## src/rtl/gcm_pkg.sv

```systemverilog
// gcm_pkg: shared types for the AES-GCM command sequencer.
// Command codes, FSM states, latency defaults.
package gcm_pkg;

  localparam int GCM_TYPE_W  = 3;
  localparam int GCM_DATA_W  = 128;
  localparam int GCM_IV_W    = 96;
  localparam int GCM_CNT_W   = 8;
  localparam int GCM_BLK_W   = 16;

  localparam int GCM_KEY_LAT = 11;
  localparam int GCM_HJ_LAT  = 14;
  localparam int GCM_BLK_GAP = 1;
  localparam int GCM_TAG_TMO = 64;

  typedef enum logic [2:0] {
    CMD_KEY = 3'd0,
    CMD_IV  = 3'd1,
    CMD_AAD = 3'd2,
    CMD_PLD = 3'd3,
    CMD_EOF = 3'd4
  } gcm_cmd_e;

  typedef enum logic [1:0] {
    ST_IDLE     = 2'd0,
    ST_AAD_PH   = 2'd1,
    ST_PLD_PH   = 2'd2,
    ST_TAG_WAIT = 2'd3
  } gcm_state_e;

  function automatic logic [GCM_BLK_W-1:0] sat_inc(
    input logic [GCM_BLK_W-1:0] v
  );
    return (v == '1) ? v : v + 1'b1;
  endfunction

endpackage

```

## src/rtl/gcm_seq_ctrl_if.sv

```systemverilog
// gcm_seq_ctrl_if: typed command stream into the sequencer.
// master drives commands, slave returns ready.
interface gcm_seq_ctrl_if;
  import gcm_pkg::*;

  logic                  cmd_valid;
  logic                  cmd_ready;
  logic [GCM_TYPE_W-1:0] cmd_type;
  logic [GCM_DATA_W-1:0] cmd_data;

  modport master (
    output cmd_valid,
    output cmd_type,
    output cmd_data,
    input  cmd_ready
  );

  modport slave (
    input  cmd_valid,
    input  cmd_type,
    input  cmd_data,
    output cmd_ready
  );

endinterface

```

## src/rtl/gcm_seq_cnt.sv

```systemverilog
// gcm_seq_cnt: loadable down-counter, saturates at zero.
// zero_o marks the hazard window as closed.
module gcm_seq_cnt
  import gcm_pkg::*;
#(
  parameter int W = GCM_CNT_W
) (
  input  logic         clk,
  input  logic         rst,
  input  logic         ld_i,
  input  logic [W-1:0] ld_val_i,
  output logic         zero_o
);

  logic [W-1:0] cnt_q;
  logic [W-1:0] cnt_d;

  // load wins over the decrement
  always_comb begin
    cnt_d = cnt_q;
    if (ld_i) begin
      cnt_d = ld_val_i;
    end else if (cnt_q != '0) begin
      cnt_d = cnt_q - 1'b1;
    end
  end

  // counter register
  always_ff @(posedge clk) begin
    if (rst) begin
      cnt_q <= '0;
    end else begin
      cnt_q <= cnt_d;
    end
  end

  assign zero_o = (cnt_q == '0);

endmodule

```

## src/rtl/gcm_seq_ctrl.sv

```systemverilog
// gcm_seq_ctrl: orders commands into the GCM core and
// spaces the strobes to cover the core's hazards.
module gcm_seq_ctrl
  import gcm_pkg::*;
#(
  parameter int KEY_LAT = GCM_KEY_LAT,
  parameter int HJ_LAT  = GCM_HJ_LAT,
  parameter int BLK_GAP = GCM_BLK_GAP,
  parameter int TAG_TMO = GCM_TAG_TMO
) (
  input  logic                  clk,
  input  logic                  rst,
  gcm_seq_ctrl_if.slave         cmd,
  output logic                  gcm_key_vld_o,
  output logic [GCM_DATA_W-1:0] gcm_key_o,
  output logic                  gcm_iv_vld_o,
  output logic [GCM_IV_W-1:0]   gcm_iv_o,
  output logic                  gcm_aad_vld_o,
  output logic                  gcm_pld_vld_o,
  output logic                  gcm_eof_o,
  output logic [GCM_DATA_W-1:0] gcm_pld_o,
  input  logic                  gcm_tag_vld_i,
  output logic                  busy_o,
  output logic                  done_o,
  output logic                  err_o,
  output logic [GCM_BLK_W-1:0]  blk_cnt_o
);

  localparam logic [GCM_CNT_W-1:0] KEY_LD =
    GCM_CNT_W'(KEY_LAT - 1);
  localparam logic [GCM_CNT_W-1:0] HJ_LD =
    GCM_CNT_W'(HJ_LAT - 1);
  localparam logic [GCM_CNT_W-1:0] GAP_LD =
    GCM_CNT_W'(BLK_GAP - 1);
  localparam logic [15:0] TMO_LAST =
    16'(TAG_TMO - 1);

  gcm_state_e state_q, state_d;
  logic       key_ok_q, key_ok_d;
  logic [15:0] tmo_q, tmo_d;

  logic key_vld_q, key_vld_d;
  logic iv_vld_q, iv_vld_d;
  logic aad_vld_q, aad_vld_d;
  logic pld_vld_q, pld_vld_d;
  logic eof_q, eof_d;
  logic done_q, done_d;
  logic err_q, err_d;

  logic [GCM_DATA_W-1:0] key_q, key_d;
  logic [GCM_DATA_W-1:0] pld_q, pld_d;
  logic [GCM_IV_W-1:0]   iv_q, iv_d;
  logic [GCM_BLK_W-1:0]  blk_q, blk_d;

  logic                 key_ld;
  logic                 gap_ld;
  logic [GCM_CNT_W-1:0] gap_val;
  logic                 key_zero;
  logic                 gap_zero;
  logic                 cmd_rdy;
  logic                 cmd_acc;
  logic                 is_key;
  logic                 is_iv;
  logic                 is_aad;
  logic                 is_pld;
  logic                 is_eof;

  gcm_seq_cnt #(.W(GCM_CNT_W)) u_key_cnt (
    .clk      (clk),
    .rst      (rst),
    .ld_i     (key_ld),
    .ld_val_i (KEY_LD),
    .zero_o   (key_zero)
  );

  gcm_seq_cnt #(.W(GCM_CNT_W)) u_gap_cnt (
    .clk      (clk),
    .rst      (rst),
    .ld_i     (gap_ld),
    .ld_val_i (gap_val),
    .zero_o   (gap_zero)
  );

  assign is_key = (cmd.cmd_type == CMD_KEY);
  assign is_iv  = (cmd.cmd_type == CMD_IV);
  assign is_aad = (cmd.cmd_type == CMD_AAD);
  assign is_pld = (cmd.cmd_type == CMD_PLD);
  assign is_eof = (cmd.cmd_type == CMD_EOF);

  // ready depends only on state and hazard counters
  always_comb begin
    cmd_rdy = 1'b0;
    unique case (state_q)
      ST_IDLE:   cmd_rdy = key_zero;
      ST_AAD_PH: cmd_rdy = gap_zero;
      ST_PLD_PH: cmd_rdy = gap_zero;
      default:   cmd_rdy = 1'b0;
    endcase
  end

  assign cmd.cmd_ready = cmd_rdy;
  assign cmd_acc = cmd.cmd_valid & cmd_rdy;

  // next state, strobes and counter loads
  always_comb begin
    state_d   = state_q;
    key_ok_d  = key_ok_q;
    tmo_d     = tmo_q;
    key_vld_d = 1'b0;
    iv_vld_d  = 1'b0;
    aad_vld_d = 1'b0;
    pld_vld_d = 1'b0;
    eof_d     = 1'b0;
    done_d    = 1'b0;
    err_d     = 1'b0;
    key_d     = key_q;
    iv_d      = iv_q;
    pld_d     = pld_q;
    blk_d     = blk_q;
    key_ld    = 1'b0;
    gap_ld    = 1'b0;
    gap_val   = GAP_LD;

    unique case (state_q)
      ST_IDLE: begin
        if (cmd_acc) begin
          unique case (1'b1)
            is_key: begin
              key_vld_d = 1'b1;
              key_d     = cmd.cmd_data;
              key_ok_d  = 1'b1;
              key_ld    = 1'b1;
            end
            is_iv && key_ok_q: begin
              iv_vld_d = 1'b1;
              iv_d     = cmd.cmd_data[GCM_IV_W-1:0];
              gap_ld   = 1'b1;
              gap_val  = HJ_LD;
              blk_d    = '0;
              state_d  = ST_AAD_PH;
            end
            default: err_d = 1'b1;
          endcase
        end
      end

      ST_AAD_PH: begin
        if (cmd_acc) begin
          unique case (1'b1)
            is_aad: begin
              aad_vld_d = 1'b1;
              pld_d     = cmd.cmd_data;
              blk_d     = sat_inc(blk_q);
              gap_ld    = 1'b1;
            end
            is_pld: begin
              pld_vld_d = 1'b1;
              pld_d     = cmd.cmd_data;
              blk_d     = sat_inc(blk_q);
              gap_ld    = 1'b1;
              state_d   = ST_PLD_PH;
            end
            is_eof: begin
              eof_d   = 1'b1;
              gap_ld  = 1'b1;
              tmo_d   = '0;
              state_d = ST_TAG_WAIT;
            end
            default: err_d = 1'b1;
          endcase
        end
      end

      ST_PLD_PH: begin
        if (cmd_acc) begin
          unique case (1'b1)
            is_pld: begin
              pld_vld_d = 1'b1;
              pld_d     = cmd.cmd_data;
              blk_d     = sat_inc(blk_q);
              gap_ld    = 1'b1;
            end
            is_eof: begin
              eof_d   = 1'b1;
              gap_ld  = 1'b1;
              tmo_d   = '0;
              state_d = ST_TAG_WAIT;
            end
            default: err_d = 1'b1;
          endcase
        end
      end

      ST_TAG_WAIT: begin
        if (gcm_tag_vld_i) begin
          done_d  = 1'b1;
          state_d = ST_IDLE;
        end else if (tmo_q == TMO_LAST) begin
          err_d   = 1'b1;
          state_d = ST_IDLE;
        end else begin
          tmo_d = tmo_q + 16'd1;
        end
      end

      default: state_d = ST_IDLE;
    endcase
  end

  // control and strobe registers
  always_ff @(posedge clk) begin
    if (rst) begin
      state_q   <= ST_IDLE;
      key_ok_q  <= 1'b0;
      tmo_q     <= '0;
      key_vld_q <= 1'b0;
      iv_vld_q  <= 1'b0;
      aad_vld_q <= 1'b0;
      pld_vld_q <= 1'b0;
      eof_q     <= 1'b0;
      done_q    <= 1'b0;
      err_q     <= 1'b0;
      blk_q     <= '0;
    end else begin
      state_q   <= state_d;
      key_ok_q  <= key_ok_d;
      tmo_q     <= tmo_d;
      key_vld_q <= key_vld_d;
      iv_vld_q  <= iv_vld_d;
      aad_vld_q <= aad_vld_d;
      pld_vld_q <= pld_vld_d;
      eof_q     <= eof_d;
      done_q    <= done_d;
      err_q     <= err_d;
      blk_q     <= blk_d;
    end
  end

  // data registers, held between strobes
  always_ff @(posedge clk) begin
    if (rst) begin
      key_q <= '0;
      iv_q  <= '0;
      pld_q <= '0;
    end else begin
      key_q <= key_d;
      iv_q  <= iv_d;
      pld_q <= pld_d;
    end
  end

  assign gcm_key_vld_o = key_vld_q;
  assign gcm_key_o     = key_q;
  assign gcm_iv_vld_o  = iv_vld_q;
  assign gcm_iv_o      = iv_q;
  assign gcm_aad_vld_o = aad_vld_q;
  assign gcm_pld_vld_o = pld_vld_q;
  assign gcm_eof_o     = eof_q;
  assign gcm_pld_o     = pld_q;
  assign busy_o        = (state_q != ST_IDLE);
  assign done_o        = done_q;
  assign err_o         = err_q;
  assign blk_cnt_o     = blk_q;

endmodule

```

## src/flat_wrapper.sv

```systemverilog
// flat-port wrapper written by rule: the top's interface ports become plain ports
module gcm_seq_ctrl_flat import gcm_pkg::*;
#(
  parameter int KEY_LAT = GCM_KEY_LAT,
  parameter int HJ_LAT  = GCM_HJ_LAT,
  parameter int BLK_GAP = GCM_BLK_GAP,
  parameter int TAG_TMO = GCM_TAG_TMO
)
  (clk, rst, gcm_key_vld_o, gcm_key_o, gcm_iv_vld_o, gcm_iv_o, gcm_aad_vld_o, gcm_pld_vld_o, gcm_eof_o, gcm_pld_o, gcm_tag_vld_i, busy_o, done_o, err_o, blk_cnt_o, cmd_cmd_valid, cmd_cmd_type, cmd_cmd_data, cmd_cmd_ready);
  gcm_seq_ctrl_if cmd_i ();
  input  logic clk;
  input  logic rst;
  output logic gcm_key_vld_o;
  output logic [GCM_DATA_W-1:0] gcm_key_o;
  output logic gcm_iv_vld_o;
  output logic [GCM_IV_W-1:0] gcm_iv_o;
  output logic gcm_aad_vld_o;
  output logic gcm_pld_vld_o;
  output logic gcm_eof_o;
  output logic [GCM_DATA_W-1:0] gcm_pld_o;
  input  logic gcm_tag_vld_i;
  output logic busy_o;
  output logic done_o;
  output logic err_o;
  output logic [GCM_BLK_W-1:0] blk_cnt_o;
  input wire logic [$bits(cmd_i.cmd_valid)-1:0] cmd_cmd_valid;
  input wire logic [$bits(cmd_i.cmd_type)-1:0] cmd_cmd_type;
  input wire logic [$bits(cmd_i.cmd_data)-1:0] cmd_cmd_data;
  output wire logic [$bits(cmd_i.cmd_ready)-1:0] cmd_cmd_ready;
  assign cmd_i.cmd_valid = cmd_cmd_valid;
  assign cmd_i.cmd_type = cmd_cmd_type;
  assign cmd_i.cmd_data = cmd_cmd_data;
  assign cmd_cmd_ready = cmd_i.cmd_ready;
  gcm_seq_ctrl #(.KEY_LAT(KEY_LAT), .HJ_LAT(HJ_LAT), .BLK_GAP(BLK_GAP), .TAG_TMO(TAG_TMO)) u_core (.clk(clk), .rst(rst), .cmd(cmd_i), .gcm_key_vld_o(gcm_key_vld_o), .gcm_key_o(gcm_key_o), .gcm_iv_vld_o(gcm_iv_vld_o), .gcm_iv_o(gcm_iv_o), .gcm_aad_vld_o(gcm_aad_vld_o), .gcm_pld_vld_o(gcm_pld_vld_o), .gcm_eof_o(gcm_eof_o), .gcm_pld_o(gcm_pld_o), .gcm_tag_vld_i(gcm_tag_vld_i), .busy_o(busy_o), .done_o(done_o), .err_o(err_o), .blk_cnt_o(blk_cnt_o));
endmodule
```

## config.mk

```make
export PLATFORM = ihp-sg13g2
export DESIGN_NAME = gcm_seq_ctrl_flat
export DESIGN_NICKNAME = d
export VERILOG_FILES = /design/src/rtl/gcm_pkg.sv /design/src/rtl/gcm_seq_ctrl_if.sv /design/src/rtl/gcm_seq_cnt.sv /design/src/rtl/gcm_seq_ctrl.sv /design/src/flat_wrapper.sv
export SDC_FILE = /design/constraint.sdc
export NUM_CORES = 1
export LEC_CHECK = 0
export BUFFER_PORTS_ARGS = -buffer_cell sg13g2_buf_2
export CORE_MARGIN = 20
export CORE_UTILIZATION = 40
export CTS_BUF_LIST = sg13g2_buf_8
export CTS_CLUSTER_DIAMETER = 80
export DETAILED_ROUTE_END_ITERATION = 8
export SYNTH_ARGS = -nofsm -noshare
export SYNTH_HDL_FRONTEND = slang
export SYNTH_SLANG_ARGS = --single-unit
```

## constraint.sdc

```tcl
create_clock -name clk -period 3.6 [get_ports clk]
set_input_delay 0.54 -clock clk [delete_from_list [all_inputs] [get_ports clk]]
set_output_delay 0.54 -clock clk [all_outputs]
set_load 0.02 [all_outputs]
```

## ihp-sg13g2_excerpts/config.mk

```make
# From ihp-sg13g2/config.mk (excerpt)
# The design's config.mk overrides what is set with ?=.
export DONT_USE_CELLS += \
sg13g2_lgcp_1 \
sg13g2_sighold \
sg13g2_slgcp_1 \
sg13g2_dfrbp_2
export MIN_ROUTING_LAYER    ?= Metal2
export MAX_ROUTING_LAYER    ?= Metal5
```

## ihp-sg13g2_excerpts/tech.lef

```lef
# From ihp-sg13g2/lef/sg13g2_tech.lef (excerpt)
LAYER Metal2
  TYPE ROUTING ;
  DIRECTION VERTICAL ;
  PITCH 0.48 ;
  WIDTH 0.20 ;
END Metal2
LAYER Metal3
  TYPE ROUTING ;
  DIRECTION HORIZONTAL ;
  PITCH 0.42 ;
  WIDTH 0.20 ;
END Metal3
LAYER Metal4
  TYPE ROUTING ;
  DIRECTION VERTICAL ;
  PITCH 0.48 ;
  WIDTH 0.20 ;
END Metal4
LAYER Metal5
  TYPE ROUTING ;
  DIRECTION HORIZONTAL ;
  PITCH 0.42 ;
  WIDTH 0.20 ;
END Metal5
# From ihp-sg13g2/lef/sg13g2_stdcell.lef (excerpt)
SITE CoreSite
  CLASS CORE ;
  SIZE 0.48 BY 3.78 ;
END CoreSite
```

## ihp-sg13g2_excerpts/setRC.tcl

```tcl
# From ihp-sg13g2/setRC.tcl (excerpt)
# kohm/um and pF/um, for estimates until the routed wires are extracted.
set_layer_rc -layer Metal2 -resistance 2.53519E-03 -capacitance 1.69121E-04
set_layer_rc -layer Metal3 -resistance 1.54329E-03 -capacitance 1.82832E-04
set_layer_rc -layer Metal4 -resistance 6.31424E-04 -capacitance 1.66454E-04
set_layer_rc -layer Metal5 -resistance 6.84051E-04 -capacitance 8.57431E-05
set_wire_rc -signal -resistance 2.07259E-03 -capacitance 1.73072E-04
set_wire_rc -clock -resistance 2.48603E-03 -capacitance 1.44812E-04
```

## ihp-sg13g2_excerpts/cells.lib

```liberty
/* Parts of the Liberty data used for synthesis and timing (excerpt, values as in the source). It
   holds, for a selection of cell families, the type with the most total area after synthesis of the
   first run. Some cells of the worst setup path after layout of the first run are included. Some of
   that path's arcs have their delay table, in full. Other cells, attributes and tables are omitted.
   */
/* ihp-sg13g2/lib/sg13g2_stdcell_typ_1p20V_25C.lib */
library (sg13g2_stdcell_typ_1p20V_25C) {
  delay_model : table_lookup;
  capacitive_load_unit (1,pf);
  leakage_power_unit : "1pW";
  time_unit : "1ns";
  voltage_unit : "1V";
  nom_temperature : 25;
  nom_voltage : 1.2;
  operating_conditions (sg13g2_stdcell_typ_1p20V_25C) {
    process : 1;
    temperature : 25;
    voltage : 1.2;
  }
  lu_table_template (TIMING_DELAY_7x7ds1) {
    variable_1 : input_net_transition;
    variable_2 : total_output_net_capacitance;
  }
  cell (sg13g2_a21oi_1) {
    area : 9.072;
    cell_leakage_power : 114.477;
    pin (Y) {
      direction : "output";
      function : "!((A1*A2)+B1)";
      timing () {
        related_pin : "A2";
        timing_sense : negative_unate;
        timing_type : combinational;
        cell_rise (TIMING_DELAY_7x7ds1) {
          index_1 ("0.0186, 0.0966, 0.174, 0.3294, 0.6408, 1.263, 2.5074");
          index_2 ("0.001, 0.0234, 0.039, 0.0648, 0.108, 0.18, 0.3");
          values ( \
            "0.0549455, 0.186451, 0.276798, 0.42621, 0.675843, 1.09195, 1.7847", \
            "0.0831245, 0.219637, 0.310125, 0.459486, 0.709508, 1.12567, 1.81979", \
            "0.100136, 0.247476, 0.338835, 0.488364, 0.738427, 1.15533, 1.84734", \
            "0.12236, 0.296557, 0.393826, 0.546295, 0.796906, 1.21322, 1.90683", \
            "0.149599, 0.375366, 0.487611, 0.654506, 0.914106, 1.33362, 2.02739", \
            "0.180584, 0.486707, 0.627909, 0.826543, 1.11728, 1.56075, 2.26428", \
            "0.221985, 0.635455, 0.826465, 1.08257, 1.43728, 1.94731, 2.70578" \
          );
        }
      }
    }
    pin (A1) {
      direction : "input";
      capacitance : 0.00301392;
    }
    pin (A2) {
      direction : "input";
      capacitance : 0.00304949;
    }
    pin (B1) {
      direction : "input";
      capacitance : 0.00287829;
    }
  }
  cell (sg13g2_buf_1) {
    area : 7.2576;
    cell_leakage_power : 110.317;
    pin (X) {
      direction : "output";
      function : "A";
      timing () {
        related_pin : "A";
        timing_sense : positive_unate;
        timing_type : combinational;
        cell_rise (TIMING_DELAY_7x7ds1) {
          index_1 ("0.0186, 0.0966, 0.174, 0.3294, 0.6408, 1.263, 2.5074");
          index_2 ("0.001, 0.0234, 0.039, 0.0648, 0.108, 0.18, 0.3");
          values ( \
            "0.0497009, 0.115315, 0.158891, 0.230819, 0.350969, 0.551218, 0.884669", \
            "0.0829743, 0.149228, 0.192875, 0.26469, 0.385024, 0.585176, 0.91895", \
            "0.103788, 0.170779, 0.214343, 0.286279, 0.406452, 0.606907, 0.940268", \
            "0.132908, 0.202704, 0.246186, 0.317797, 0.437829, 0.63809, 0.971759", \
            "0.172056, 0.249008, 0.292117, 0.363637, 0.483223, 0.683356, 1.01661", \
            "0.224761, 0.315172, 0.358203, 0.429152, 0.5489, 0.747993, 1.08054", \
            "0.295565, 0.406667, 0.45348, 0.525325, 0.64542, 0.845755, 1.1786" \
          );
        }
      }
    }
    pin (A) {
      direction : "input";
      capacitance : 0.00226339;
    }
  }
  cell (sg13g2_dfrbpq_1) {
    area : 48.9888;
    cell_leakage_power : 510.516;
    pin (Q) {
      direction : "output";
      function : "IQ";
    }
    pin (CLK) {
      direction : "input";
      capacitance : 0.00276968;
    }
    pin (D) {
      direction : "input";
      capacitance : 0.00141962;
    }
    pin (RESET_B) {
      direction : "input";
      capacitance : 0.00508666;
    }
    ff (IQ,IQN) {
      clear : "RESET_B'";
      clocked_on : "CLK";
      next_state : "D";
    }
  }
  cell (sg13g2_nand2_1) {
    area : 7.2576;
    cell_leakage_power : 81.2456;
    pin (Y) {
      direction : "output";
      function : "!(A*B)";
      timing () {
        related_pin : "B";
        timing_sense : negative_unate;
        timing_type : combinational;
        cell_fall (TIMING_DELAY_7x7ds1) {
          index_1 ("0.0186, 0.0966, 0.174, 0.3294, 0.6408, 1.263, 2.5074");
          index_2 ("0.001, 0.0234, 0.039, 0.0648, 0.108, 0.18, 0.3");
          values ( \
            "0.0350609, 0.128175, 0.191859, 0.297118, 0.473446, 0.766725, 1.25585", \
            "0.0596944, 0.16506, 0.229528, 0.335047, 0.5114, 0.805367, 1.2942", \
            "0.0739712, 0.196359, 0.264002, 0.370969, 0.547623, 0.84148, 1.33094", \
            "0.0923331, 0.247586, 0.323694, 0.43819, 0.618674, 0.913244, 1.40263", \
            "0.116725, 0.327295, 0.421046, 0.55329, 0.750662, 1.05624, 1.54838", \
            "0.151386, 0.445147, 0.56843, 0.735453, 0.970356, 1.31214, 1.83084", \
            "0.202186, 0.606791, 0.781096, 1.00635, 1.30755, 1.72415, 2.31785" \
          );
        }
      }
    }
    pin (A) {
      direction : "input";
      capacitance : 0.00288593;
    }
    pin (B) {
      direction : "input";
      capacitance : 0.00297812;
    }
  }
}
```

Word level (Yosys, flattened, before mapping)
Cells that the tools add are included. Widths: inputs -> output; s select.

Flip-flop bits (word level): 410. Latch bits: 0. RAM bits: 0. ROM bits: 0. Input port bits: 135. Output and inout port bits: 377. Logic and storage cells: 136. Memories: 0.

$add $sub $neg: 4. Multiply operators: 0. Divide/modulo/power cells: 0. Order comparisons: 0. Eq/ne operators: 22. Shift-type cells: 0. Multiplexer cells: 58. Bitwise logic cells: 6. Reduce and logical (&&, ||, !) cells: 29.

Operators by type and width (count): $mux 128 (4); $pmux 128 s2 (1); $mux 16 (11); $pmux 16 s3 (1); $add 16x1->16 const B (2); $mux 8 (4); $pmux 16 s2 (1); $mux 1 (21); $eq 16x16->1 const B (1); $eq 16x6->1 const B (1); $logic_not 8->1 (2); $ne 2x1->1 const B (8); $reduce_bool 8->1 (2); $sub 8x1->8 const B (2); $mux 2 (7); $reduce_and 7->1 (2); $reduce_or 2->1 (7); $mux 4 (3); $reduce_and 5->1 (2); $reduce_bool 2->1 (5); $reduce_or 3->1 (3); $pmux 2 s4 (1); $eq 3x2->1 const B (2); $ne 2x2->1 const B (3); 17 further kinds (23).

Depth between registers and ports, before layout
Gate-level depths: netlist of the first run.

Depth in word-level cells: 7. Depth in mapped cells: 11. Depth with buffers taken out: 7.

By module
A second synthesis of the first run with hierarchy kept.

Cell total of the unflattened synthesis: 1968. Area total of the unflattened synthesis: 33246.8 um^2.

By module, submodules not included: gcm_seq_ctrl (times used 1, cells each 1866, area each 31625.0 um^2, sequential area each 19301.6 um^2); gcm_seq_cnt (times used 2, cells each 51, area each 810.9 um^2, sequential area each 391.9 um^2).

Worst setup path before layout of the first run
OpenSTA, ideal clock, no wires.

Kind: input to register. Start point: input port cmd_cmd_type[1]. End point: register u_core.blk_q[10] (netlist: u_core.blk_cnt_o[10]). Library setup time: 126 ps. Arrival: 1538 ps. Required time: 3474 ps. Slack: 1936 ps. Stages: 8. Buffers on the path: 2. Cell sequence: buf_2 -> nand2b_1 -> or4_1 -> a21oi_1 -> nand4_1 -> buf_4 -> or3_1 -> a21oi_2.

Longest elaborated chain between the ends: 4. Elaborated cells on any way between the ends: 9. Classes of those cells: eq/ne: 6; reduce/logical: 3.

Ends and longest elaborated chain: from (decl) (RTL line flat_wrapper.sv:27) `input wire logic [$bits(cmd_i.cmd_type)-1:0] cmd_cmd_type;`; $eq 3x2->1 (tied with other cells) (RTL line gcm_seq_ctrl.sv:87) `assign is_pld = (cmd.cmd_type == CMD_PLD);`; $reduce_or 2->1 (no line) or $logic_and 1x1->1 (tied branches); $ne 2x2->1 (no line) or $ne 2x1->1 (tied branches); $reduce_and 7->1 (no line) *; to (signal assigned) (RTL line gcm_seq_ctrl.sv:235) `blk_q <= blk_d;`; to (decl) (RTL line gcm_seq_ctrl.sv:53) `logic [GCM_BLK_W-1:0] blk_q, blk_d;`.

Mark *: on every way between the ends. The rest lies on a longest branch, timed or not. A chain may end at the register's enable or synchronous reset.

Final worst setup path of the first run
Start point: register u_core.u_key_cnt.cnt_q[1]. End point: register u_core.key_q[25] (netlist: u_core.gcm_key_o[25]).

Longest elaborated chain between the ends: 4.

Ends and longest elaborated chain: from (decl) (RTL line gcm_seq_cnt.sv:15) `logic [W-1:0] cnt_q;`; from (signal assigned) (RTL line gcm_seq_cnt.sv:33) `cnt_q <= cnt_d;`; $logic_not 8->1 (RTL line gcm_seq_cnt.sv:37) `assign zero_o = (cnt_q == '0);`; $pmux 1 s2 (RTL line gcm_seq_ctrl.sv:93) `unique case (state_q)`; $and 1x1->1 (RTL line gcm_seq_ctrl.sv:102) `assign cmd_acc = cmd.cmd_valid & cmd_rdy;`; $reduce_and 3->1 (no line); to (signal assigned) (RTL line gcm_seq_ctrl.sv:246) `key_q <= key_d;`; to (decl) (RTL line gcm_seq_ctrl.sv:50) `logic [GCM_DATA_W-1:0] key_q, key_d;`.

Every way passes these cells.

The excerpt's cells in the synthesized netlist of the first run
Instances and area: dfrbpq_1 (count 410, area of all instances 20085.4 um^2); nand2_1 (count 730, area of all instances 5298.0 um^2); a21oi_1 (count 394, area of all instances 3574.4 um^2); buf_1 (count 92, area of all instances 667.7 um^2); other types (28) (count 310, area of all instances 3347.5 um^2); all cells (count 1936, area of all instances 32973.1 um^2).

Cell delays on the worst setup path of the routed design of the first run
Extracted parasitics: loads include the wires, and delays are computed at the effective capacitance, not at the whole load.

Kind: register to register. Clock arrival at the launching flip-flop: 0.3201 ns.

Arcs: dfrbpq_1 (arc CLK -> Q, edge in and out rise -> fall, wire delay to the input 0.0000 ns, input transition 0.0338 ns, load 0.0237 pF, cell delay 0.2170 ns, arrival at the output 0.5370 ns); nor4_2 (arc B -> Y, edge in and out fall -> rise, wire delay to the input 0.0003 ns, input transition 0.0786 ns, load 0.0158 pF, cell delay 0.2152 ns, arrival at the output 0.7525 ns); nand2b_1 (arc B -> Y, edge in and out rise -> fall, wire delay to the input 0.0002 ns, input transition 0.1887 ns, load 0.0283 pF, cell delay 0.2253 ns, arrival at the output 0.9781 ns); o21ai_1 (arc A1 -> Y, edge in and out fall -> rise, wire delay to the input 0.0001 ns, input transition 0.1836 ns, load 0.0385 pF, cell delay 0.3914 ns, arrival at the output 1.3696 ns); and2_1 (arc B -> X, edge in and out rise -> rise, wire delay to the input 0.0004 ns, input transition 0.4017 ns, load 0.0475 pF, cell delay 0.3042 ns, arrival at the output 1.6741 ns); buf_1 (arc A -> X, edge in and out rise -> rise, wire delay to the input 0.0019 ns, input transition 0.2004 ns, load 0.0369 pF, cell delay 0.2134 ns, arrival at the output 1.8894 ns); buf_1 (arc A -> X, edge in and out rise -> rise, wire delay to the input 0.0013 ns, input transition 0.1566 ns, load 0.0394 pF, cell delay 0.2100 ns, arrival at the output 2.1007 ns); buf_1 (arc A -> X, edge in and out rise -> rise, wire delay to the input 0.0008 ns, input transition 0.1659 ns, load 0.0311 pF, cell delay 0.1899 ns, arrival at the output 2.2913 ns); nand2_1 (arc B -> Y, edge in and out rise -> fall, wire delay to the input 0.0005 ns, input transition 0.1331 ns, load 0.0063 pF, cell delay 0.0930 ns, arrival at the output 2.3848 ns); a21oi_1 (arc A2 -> Y, edge in and out fall -> rise, wire delay to the input 0.0001 ns, input transition 0.0579 ns, load 0.0054 pF, cell delay 0.0953 ns, arrival at the output 2.4801 ns).

Arrival: 2.4802 ns. Required time: 3.7842 ns. Slack: 1.3040 ns.

==> impl_metrics.toml, run 1 <==
[clocking]
clock_path_buffers = 3
numCtsBuffers = 62
clockRootBuffer = "buf_8"
clkSinkCount = 410
htree_num_levels = 3
clkTransAtPathRegs_ps = 30
cts_tree = "built"
cts_setup_buffers = 0
ctsResizeCount = 0
postCtsHoldBufs = 0
clk_latency_ps = 320

[worst_setup_path]
critPathLaunch = "u_core.u_key_cnt.cnt_q[1]"
r2r_slack_ps = 1300
crit_buf_inv = 3
r2r-start = "u_core.u_key_cnt.cnt_q[1]"
rr_worst_depth = 9
cpMostUsedCell = "buf_1"
crit_chain = "nor4_2, nand2b_1, o21ai_1, and2_1, buf_1, buf_1, buf_1, nand2_1, a21oi_1"
arrival_ps = 2480
critPathMaxFanout = 8
cp.depth = 9
crit_end = "u_core.gcm_key_o[25]"
start_kind = "flip-flop"
slowest_stage = "o21ai_1"
critical_path_class = "reg -> reg"
crit_family = "simple AND/OR/NAND/NOR gates"
crit_required_ps = 3780
r2r_end = "u_core.gcm_key_o[25]"
end_kind = "flip-flop"
cp_slowest_stage_delay_ps = 390

[power]
vdd_drop_max_v = 0.004588
p_leak_nw = 2628
power_density_nw_per_um2 = 225.3
finalPower_w = 0.009482

[layout]
area_growth_pct = 27.66
stdcell_count = 2967
drive_above_1_share_pct = 20.05
fin_area_um2 = 42090
diodes = 0
nNetsFinal = 3097

[timing]
max_freq_ghz = 0.4355
min_period_ps = 2296
period_share_pct = 63.78
relSlewSlack_pct = 78.16
rsz0062_at_grt = "false"
worst_slack_ps = 1304
tightest_slew_ps = 547.7
hold_violations = 0
drv_fanout = 0
finClkSkew_ps = 11.15
finalSetupViolations = 0
tns_ps = 0
slew_violations = 0

[synthesis]
synth_top_area_cell = "dfrbpq_1"
synthCells = 1936
postSynthAreaPerCell_um2 = 17.03
synth.most_common_cell = "nand2_1"
synth_cell_type_count = 32
synth_area_um2 = 32970
synth_area_leaders = "dfrbpq_1 61%, nand2_1 16%, a21oi_1 11%, buf_1 2.0%, buf_8 1.1%"
ys_seq_elements = 410
synthFlopType = "dfrbpq_1"
ys_seq_area_share_pct = 60.91
ys_warn_count = 1
synth_common_cells = "730 x nand2_1, 410 x dfrbpq_1, 394 x a21oi_1"
yosysTopAreaCellShare_pct = 60.91

[run_status]
status = "complete, no violations"

[hold_path]
hold_path_class = "reg -> reg"

[global_routing]
antenna_found_initial = 0
gr-total-overflow = 0
grt_util_all_layers_pct = 10.22
grt_pass1_wl_um = 126800
grt_pass1_vias = 16570
grt_max_degree = 9

[routing]
drt-total-wl_um = 86150
vias = 15903
drt_iter0_markers = 828
viasPerCell = 5.360
wl_per_cell_um = 29.04
drt_pre_antenna_iters = 4
ant_nets = 0
drc_errors = 0

[die]
row_count = 75
fp.coreArea_um2 = 81240
num_tap_cells = 0
die_width_um = 327.1
chipHeight_um = 327.1
initial_core_util_pct = 40.59
die_area_um2 = 107000
pin_count = 512

[place]
pre_cts_ws_ps = 1174
dpl-instance-area_um2 = 40500
dp_hpwl_um = 71240
dp.cells = 2898
portBuffers = 511
gp_congestion = 0.6159

[job]
maxCapViolations = 0
-- routing by layer --
| metal | global-route usage [%] | wire [µm] | vias to the layer above |
|---|---|---|---|
| Metal5 | 0 | 0 | - |
| Metal4 | 0.07947 | 1509 | 0 |
| Metal3 | 18.03 | 42670 | 248 |
| Metal2 | 23.25 | 41970 | 7323 |
| Metal1 | - | - | 8332 |
-- cell type report --
cell class | count | area, µm²
inverter | 13 | 70.76
tie | 410 | 2976
timing repair buffer | 711 | 6120
clock buffer | 66 | 1557
sequential | 410 | 20090
clock inverter | 3 | 34.47
fill | 4665 | 39150
multi-input combinational | 1354 | 11250
-- flip-flops by register name, summed over array words and instances (netlist names), 2 cells and up --
name / count
u_core.u_key_cnt.cnt_q: 8
u_core.state_q: 2
u_core.tmo_q: 16
u_core.gcm_key_o: 128
u_core.blk_cnt_o: 16
u_core.gcm_iv_o: 96
u_core.gcm_pld_o: 128
u_core.u_gap_cnt.cnt_q: 8
-- placed cells by master (no fill, tap or decap), types with 3 or more instances in the layout --
| cell type | instances |
|---|---|
| or3_1 | 12 |
| nand2_1 | 730 |
| a221oi_1 | 7 |
| nor3_1 | 16 |
| a21oi_1 | 394 |
| a21o_1 | 5 |
| or4_1 | 3 |
| and2_1 | 6 |
| buf_8 | 66 |
| nand2b_1 | 15 |
| and3_1 | 8 |
| nand4_1 | 9 |
| o21ai_1 | 36 |
| nand3b_1 | 4 |
| nor4_2 | 3 |
| nor2_1 | 42 |
| nor4_1 | 10 |
| buf_1 | 194 |
| nor2b_1 | 9 |
| or2_1 | 6 |
| inv_1 | 14 |
| tiehi | 410 |
| nand3_1 | 14 |
| xor2_1 | 5 |
| a21oi_2 | 6 |
| xnor2_1 | 11 |
| dfrbpq_1 | 410 |
| buf_2 | 513 |
| buf_4 | 4 |
-- where the power goes --
group	switching (W)	total [W]	internal [W]
clock	0.00115	0.00251	0.00136
combinational	0.000413	0.000623	0.000210
sequential	0.0000530	0.00635	0.00629
-- cells by family after synthesis --
| group | after synthesis | share of synthesized area [%] |
|---|---|---|
| buffers and inverters | 171 | 4.947 |
| xor gates and xnor gates | 16 | 0.7043 |
| other | 1 | 0.02201 |
| and+or+nand+nor | 889 | 20.78 |
| DFF | 410 | 60.91 |
| AOI/OAI and AO/OA | 449 | 12.63 |
-- per-stage QoR --
stage	utilization, %	hold slack (ps)
detailed placement	49.85	285.8
finish	51.81	293.5
global route	51.81	303.0
floorplan	-	278.1
CTS	51.81	295.4
global placement	49.85	280.8
-- worst register-to-register path: stages (launching register included) --
cell and delay, ps:
dfrbpq_1 220, nor4_2 220, nand2b_1 230, o21ai_1 390, and2_1 300, buf_1 220
buf_1 210, buf_1 190, nand2_1 90, a21oi_1 100
-- worst min path at each step --
stage | endpoint | cells past startpoint | start | slack [ps]
after floorplan | u_core.u_key_cnt.cnt_q[7] | 2 | u_core.u_key_cnt.cnt_q[7] | 280
after global placement | u_core.gcm_iv_o[46] | 2 | u_core.gcm_iv_o[46] | 280
after detailed placement | u_core.gcm_key_o[73] | 2 | u_core.gcm_key_o[73] | 290
after CTS | u_core.gcm_key_o[72] | 2 | u_core.gcm_key_o[72] | 300
after global routing | u_core.gcm_key_o[72] | 2 | u_core.gcm_key_o[72] | 300
final | u_core.gcm_iv_o[13] | 2 | u_core.gcm_iv_o[13] | 290
No activity file was read; power rests on OpenSTA's default activity.
==> run 2, diff against run 1 <==
==> constraint.sdc (replaced) <==
create_clock -name clk -period 2.3 [get_ports clk]
set_input_delay 0.345 -clock clk [delete_from_list [all_inputs] [get_ports clk]]
set_output_delay 0.345 -clock clk [all_outputs]
set_load 0.02 [all_outputs]
==> run 2 against run 1 <==
Net effect:
- combinational power rose by 59%
- utilization rose by 0.45 points
- sequential cell count did not move
- critical endpoint is now u_core.gcm_pld_o[97]
- register-to-register slack got worse by 980 ps
- sequential power rose by 56%
- count of clock-buffer cells in the layout did not move
- highest routed layer is now Metal5
- global-route usage rose by 0.066 points
- final cell count rose by 0.88%
- critical path depth fell by 2
- power rose by 57%
- die area did not move
==> impl_metrics.toml, run 2 (synthesis gave the netlist of run 1 again) <==
[clocking]
clkTransAtPathRegs_ps = 40
htree_num_levels = 3
cts_setup_buffers = 0
ctsResizeCount = 0
numCtsBuffers = 61
clkSinkCount = 410
clk_latency_ps = 330
clock_path_buffers = 3
postCtsHoldBufs = 0
cts_tree = "built"
clockRootBuffer = "buf_8"

[global_routing]
grt_max_degree = 9
grt_pass1_wl_um = 127600
antenna_found_initial = 0
gr-total-overflow = 0
grt_util_all_layers_pct = 10.29
grt_pass1_vias = 16563

[die]
die_width_um = 327.1
fp.coreArea_um2 = 81240
num_tap_cells = 0
die_area_um2 = 107000
pin_count = 512
initial_core_util_pct = 40.59
chipHeight_um = 327.1
row_count = 75

[timing]
max_freq_ghz = 0.5059
drv_fanout = 0
finClkSkew_ps = 15.69
tns_ps = 0
min_period_ps = 1977
relSlewSlack_pct = 82.88
hold_violations = 0
finalSetupViolations = 0
hold_slack_ps = 200.1
slew_violations = 0
rsz0062_at_grt = "false"
tightest_slew_ps = 429.3
period_share_pct = 85.94

[routing]
ant_nets = 0
metal4_length_um = 1713
drt_iter0_markers = 746
wl_per_cell_um = 28.96
drt-total-wl_um = 86690
drt_pre_antenna_iters = 4
drc_errors = 0
viasPerCell = 5.336
vias = 15972
wl_metal3_um = 42420
metal2_length_um = 42510

[worst_setup_path]
critPathMaxFanout = 8
start_kind = "flip-flop"
crit_chain = "nor4_2, and3_1, and3_1, buf_1, buf_1, nand2_1, a21oi_1"
r2r-start = "u_core.u_gap_cnt.cnt_q[1]"
r2r_end = "u_core.gcm_pld_o[97]"
crit_required_ps = 2500
critical_path_class = "reg -> reg"
arrival_ps = 2170
rr_worst_depth = 7
r2r_slack_ps = 320
slowest_stage = "and3_1"
end_kind = "flip-flop"
cp_slowest_stage_delay_ps = 360

[run_status]
status = "complete, no violations"

[power]
power_density_nw_per_um2 = 350.1
vdd_drop_max_v = 0.008987
finalPower_w = 0.01486
p_leak_nw = 2606

[place]
portBuffers = 511
gp_congestion = 0.6167
dp_hpwl_um = 71730

[layout]
fillCellCount = 4696
final_common_cell = "nand2_1"
multiInputGateArea_um2 = 11250
nNetsFinal = 3122
register_area_um2 = 20090
drive_above_1_share_pct = 20.95
area_growth_pct = 28.76
diodes = 0
layout_common_cells = "730 x nand2_1, 536 x buf_2, 410 x dfrbpq_1, 410 x tiehi, 394 x a21oi_1"

[job]
maxCapViolations = 0

[hold_path]
whs_endpoint = "u_core.gcm_pld_o[96]"
hold_depth = 3
hold_path_class = "in -> reg"
hold_path.startpoint = "cmd_cmd_data[96]"
-- run 2: metrics by stage --
| step | util, % | setup WS (ps) | cell area, µm² | std cells |
|---|---|---|---|---|
| 2_1_floorplan | - | 830.7 | 35940 | 2345 |
| 3_3_place_gp | 50.32 | 364.2 | 40880 | 2924 |
| 3_5_place_dp | 50.32 | 338.4 | 40880 | 2924 |
| 4_1_cts | 52.26 | 324.6 | 42460 | 2993 |
| 5_1_grt | 52.26 | 172.9 | 42460 | 2993 |
| 6_report | 52.26 | 323.3 | 42460 | 2993 |
-- run 2: cell type report --
type                       instances  share of cell area, %
clock buffer                      66                  3.667
multi-input combinational       1354                  26.50
inverter                          13                 0.1667
sequential                       410                  47.31
clock inverter                     3                0.03846
timing repair buffer             737                  15.32
tie                              410                  7.009
-- run 2: power breakdown --
group / internal [W] / switching (W)
Combinational: 0.000350 / 0.000643
Sequential: 0.00985 / 0.0000836
Clock: 0.00211 / 0.00182
-- run 2: how the worst max path moves through the flow --
stage                                    startpoint               endpoint  slack (ps)  cells past startpoint
final                     u_core.u_gap_cnt.cnt_q[1]   u_core.gcm_pld_o[97]         320                      7
after global routing      u_core.u_gap_cnt.cnt_q[1]   u_core.gcm_pld_o[69]         170                      7
after CTS                 u_core.u_gap_cnt.cnt_q[1]   u_core.gcm_pld_o[97]         320                      7
after detailed placement  u_core.u_gap_cnt.cnt_q[1]   u_core.gcm_pld_o[97]         340                      7
after global placement    u_core.u_gap_cnt.cnt_q[1]  u_core.gcm_pld_o[121]         360                      7
after floorplan                     cmd_cmd_type[1]   u_core.blk_cnt_o[10]         830                      8
-- run 2: per-layer routing --
metal | share of wire, % | global-route usage [%]
Metal2 | 49 | 23.46
Metal3 | 49 | 18.11
Metal4 | 2.0 | 0.06755
Metal5 | 0.045 | 0
-- run 2: worst max-delay path: cells and delay by family, from the launching register on --
kind | cells | cell delay [ps]
and+or+nand+nor | 4 | 1060
buffers and inverters | 2 | 500
DFF | 1 | 210
AOI/OAI and AO/OA | 1 | 80
==> run 3, diff against run 2 <==
--- a/config.mk
+++ b/config.mk
@@ -7,10 +7,11 @@
 export LEC_CHECK = 0
 export BUFFER_PORTS_ARGS = -buffer_cell sg13g2_buf_2
 export CORE_MARGIN = 20
-export CORE_UTILIZATION = 40
+export CORE_UTILIZATION = 54
 export CTS_BUF_LIST = sg13g2_buf_8
 export CTS_CLUSTER_DIAMETER = 80
 export DETAILED_ROUTE_END_ITERATION = 8
+export PLACE_DENSITY = 0.83
 export SYNTH_ARGS = -nofsm -noshare
 export SYNTH_HDL_FRONTEND = slang
 export SYNTH_SLANG_ARGS = --single-unit
==> run 3 against run 2 <==
Net effect:
- via count up 3.1%
- critical path type unchanged
- highest routed layer is now Metal4
- critical path depth stayed put
- count of clock-buffer cells in the layout is 1 lower
- power shrank 0.53%
- clock skew shrank 1.5 ps
- largest cell class unchanged
- clock power decreased by 2%
- hold slack gained 16 ps
- register-to-register slack gained 20 ps
- largest power group unchanged
- final area hardly changed
- critical endpoint is now u_core.gcm_pld_o[28]
==> impl_metrics.toml, run 3 (synthesis gave the netlist of run 1 again) <==
[timing]
worst_slack_ps = 342.6
finClkSkew_ps = 14.20
period_share_pct = 85.10
tns_ps = 0
hold_violations = 0
min_period_ps = 1957
tightest_slew_ps = 441.4
rsz0062_at_grt = "false"
max_freq_ghz = 0.5109
finalSetupViolations = 0
relSlewSlack_pct = 82.39
slew_violations = 0
drv_fanout = 0

[clocking]
cts_setup_buffers = 0
htree_num_levels = 3
ctsResizeCount = 0
clock_path_buffers = 3
clk_latency_ps = 310
clockRootBuffer = "buf_8"
clkTransAtPathRegs_ps = 30
numCtsBuffers = 61
clkSinkCount = 410
postCtsHoldBufs = 0
cts_tree = "built"

[die]
row_count = 64
chipHeight_um = 287.1
pin_count = 512
fp.coreArea_um2 = 59690
initial_core_util_pct = 55.24
num_tap_cells = 0
die_area_um2 = 82430
die_width_um = 287.1

[place]
dp.cells = 2936
dpl-instance-area_um2 = 40870
pre_cts_ws_ps = 351.0
dp_hpwl_um = 70680
gp_congestion = 0.6261
portBuffers = 511

[power]
p_leak_nw = 1311
vdd_drop_max_v = 0.007143
power_density_nw_per_um2 = 348.5

[layout]
fin_area_um2 = 42430
area_growth_pct = 28.68
final_common_cell = "nand2_1"
diodes = 0
layout_common_cells = "730 x nand2_1, 522 x buf_2, 410 x dfrbpq_1, 410 x tiehi, 394 x a21oi_1"
drive_above_1_share_pct = 20.30
stdcell_count = 3005
fin_util_pct = 71.09
nNetsFinal = 3134

[worst_setup_path]
start_kind = "flip-flop"
slowest_stage = "and3_1"
crit_family = "simple AND/OR/NAND/NOR gates"
crit_chain = "nor4_2, and3_1, and3_1, buf_2, buf_1, nand2_1, a21oi_1"
cp_slowest_stage_delay_ps = 420
end_kind = "flip-flop"
critPathMaxFanout = 8
arrival_ps = 2130
critical_path_class = "reg -> reg"
crit_buf_inv = 2
crit_required_ps = 2470
cpMostUsedCell = "and3_1"

[routing]
drt_pre_antenna_iters = 4
drt_iter0_markers = 1097
drc_errors = 0
wl_per_cell_um = 28.25
viasPerCell = 5.481
vias = 16470
metal4_length_um = 3103
ant_nets = 0
wl_metal3_um = 39410
metal2_length_um = 42380
top_layer_used = "Metal4"
drt-total-wl_um = 84900

[global_routing]
grt_pass1_vias = 16703
antenna_found_initial = 0
grt_pass1_wl_um = 124800
gr-total-overflow = 0
grt_util_all_layers_pct = 13.02
grt_max_degree = 9

[hold_path]
hold_path_class = "in -> reg"

[run_status]
status = "complete, no violations"

[job]
maxCapViolations = 0
[run 3: changes by cell type in the layout (fill, tap and decap cells not counted)]
cell,delta
buf_1,+30
buf_2,-14
buf_4,+1
buf_8,-6
inv_1,-1
inv_2,+2
[run 3: layout make-up]
type	instances	area, µm²
flip-flops and latches	410	20090
fillers	2724	17260
multi-input cells	1354	11250
repair buffers	749	6490
tie cells	410	2976
clock buffers	65	1533
inverters	13	70.76
clock inverters	4	25.40
[run 3: final timing paths]
| path | endpoint | cells past startpoint | from | slack [ps] |
|---|---|---|---|---|
| worst max-delay path | u_core.gcm_pld_o[28] | 7 | u_core.u_gap_cnt.cnt_q[1] | 340 |
| worst min-delay path | u_core.gcm_pld_o[120] | 3 | cmd_cmd_data[120] | 220 |
| worst max register to register | u_core.gcm_pld_o[28] | 7 | u_core.u_gap_cnt.cnt_q[1] | 340 |
| worst min register to register | u_core.gcm_iv_o[12] | 2 | u_core.gcm_iv_o[12] | 290 |
[run 3: metrics by stage]
stage	hold WS [ps]	power [W]
global route	168.8	0.01512
finish	215.9	0.01479
floorplan	278.1	0.01067
detailed placement	283.6	0.01100
global placement	280.2	0.01097
CTS	184.1	0.01476
[run 3: tightest hold or removal path, cell delays in order]
cell     delay, ps
buf_2           60
nand2_1         30
a21oi_1         50
[run 3: metal layers]
metal | up-vias | global-route usage (%)
Metal1 | 8403 | -
Metal4 | 0 | 0.5933
Metal5 | - | 0
Metal2 | 7599 | 31.13
Metal3 | 468 | 21.38
[run 3: power breakdown]
group / switching (W) / internal [W] / total, W
sequential: 0.0000839 / 0.00985 / 0.00994
clock: 0.00177 / 0.00209 / 0.00386
combinational: 0.000646 / 0.000344 / 0.000991
total: 0.00250 / 0.0123 / 0.0148
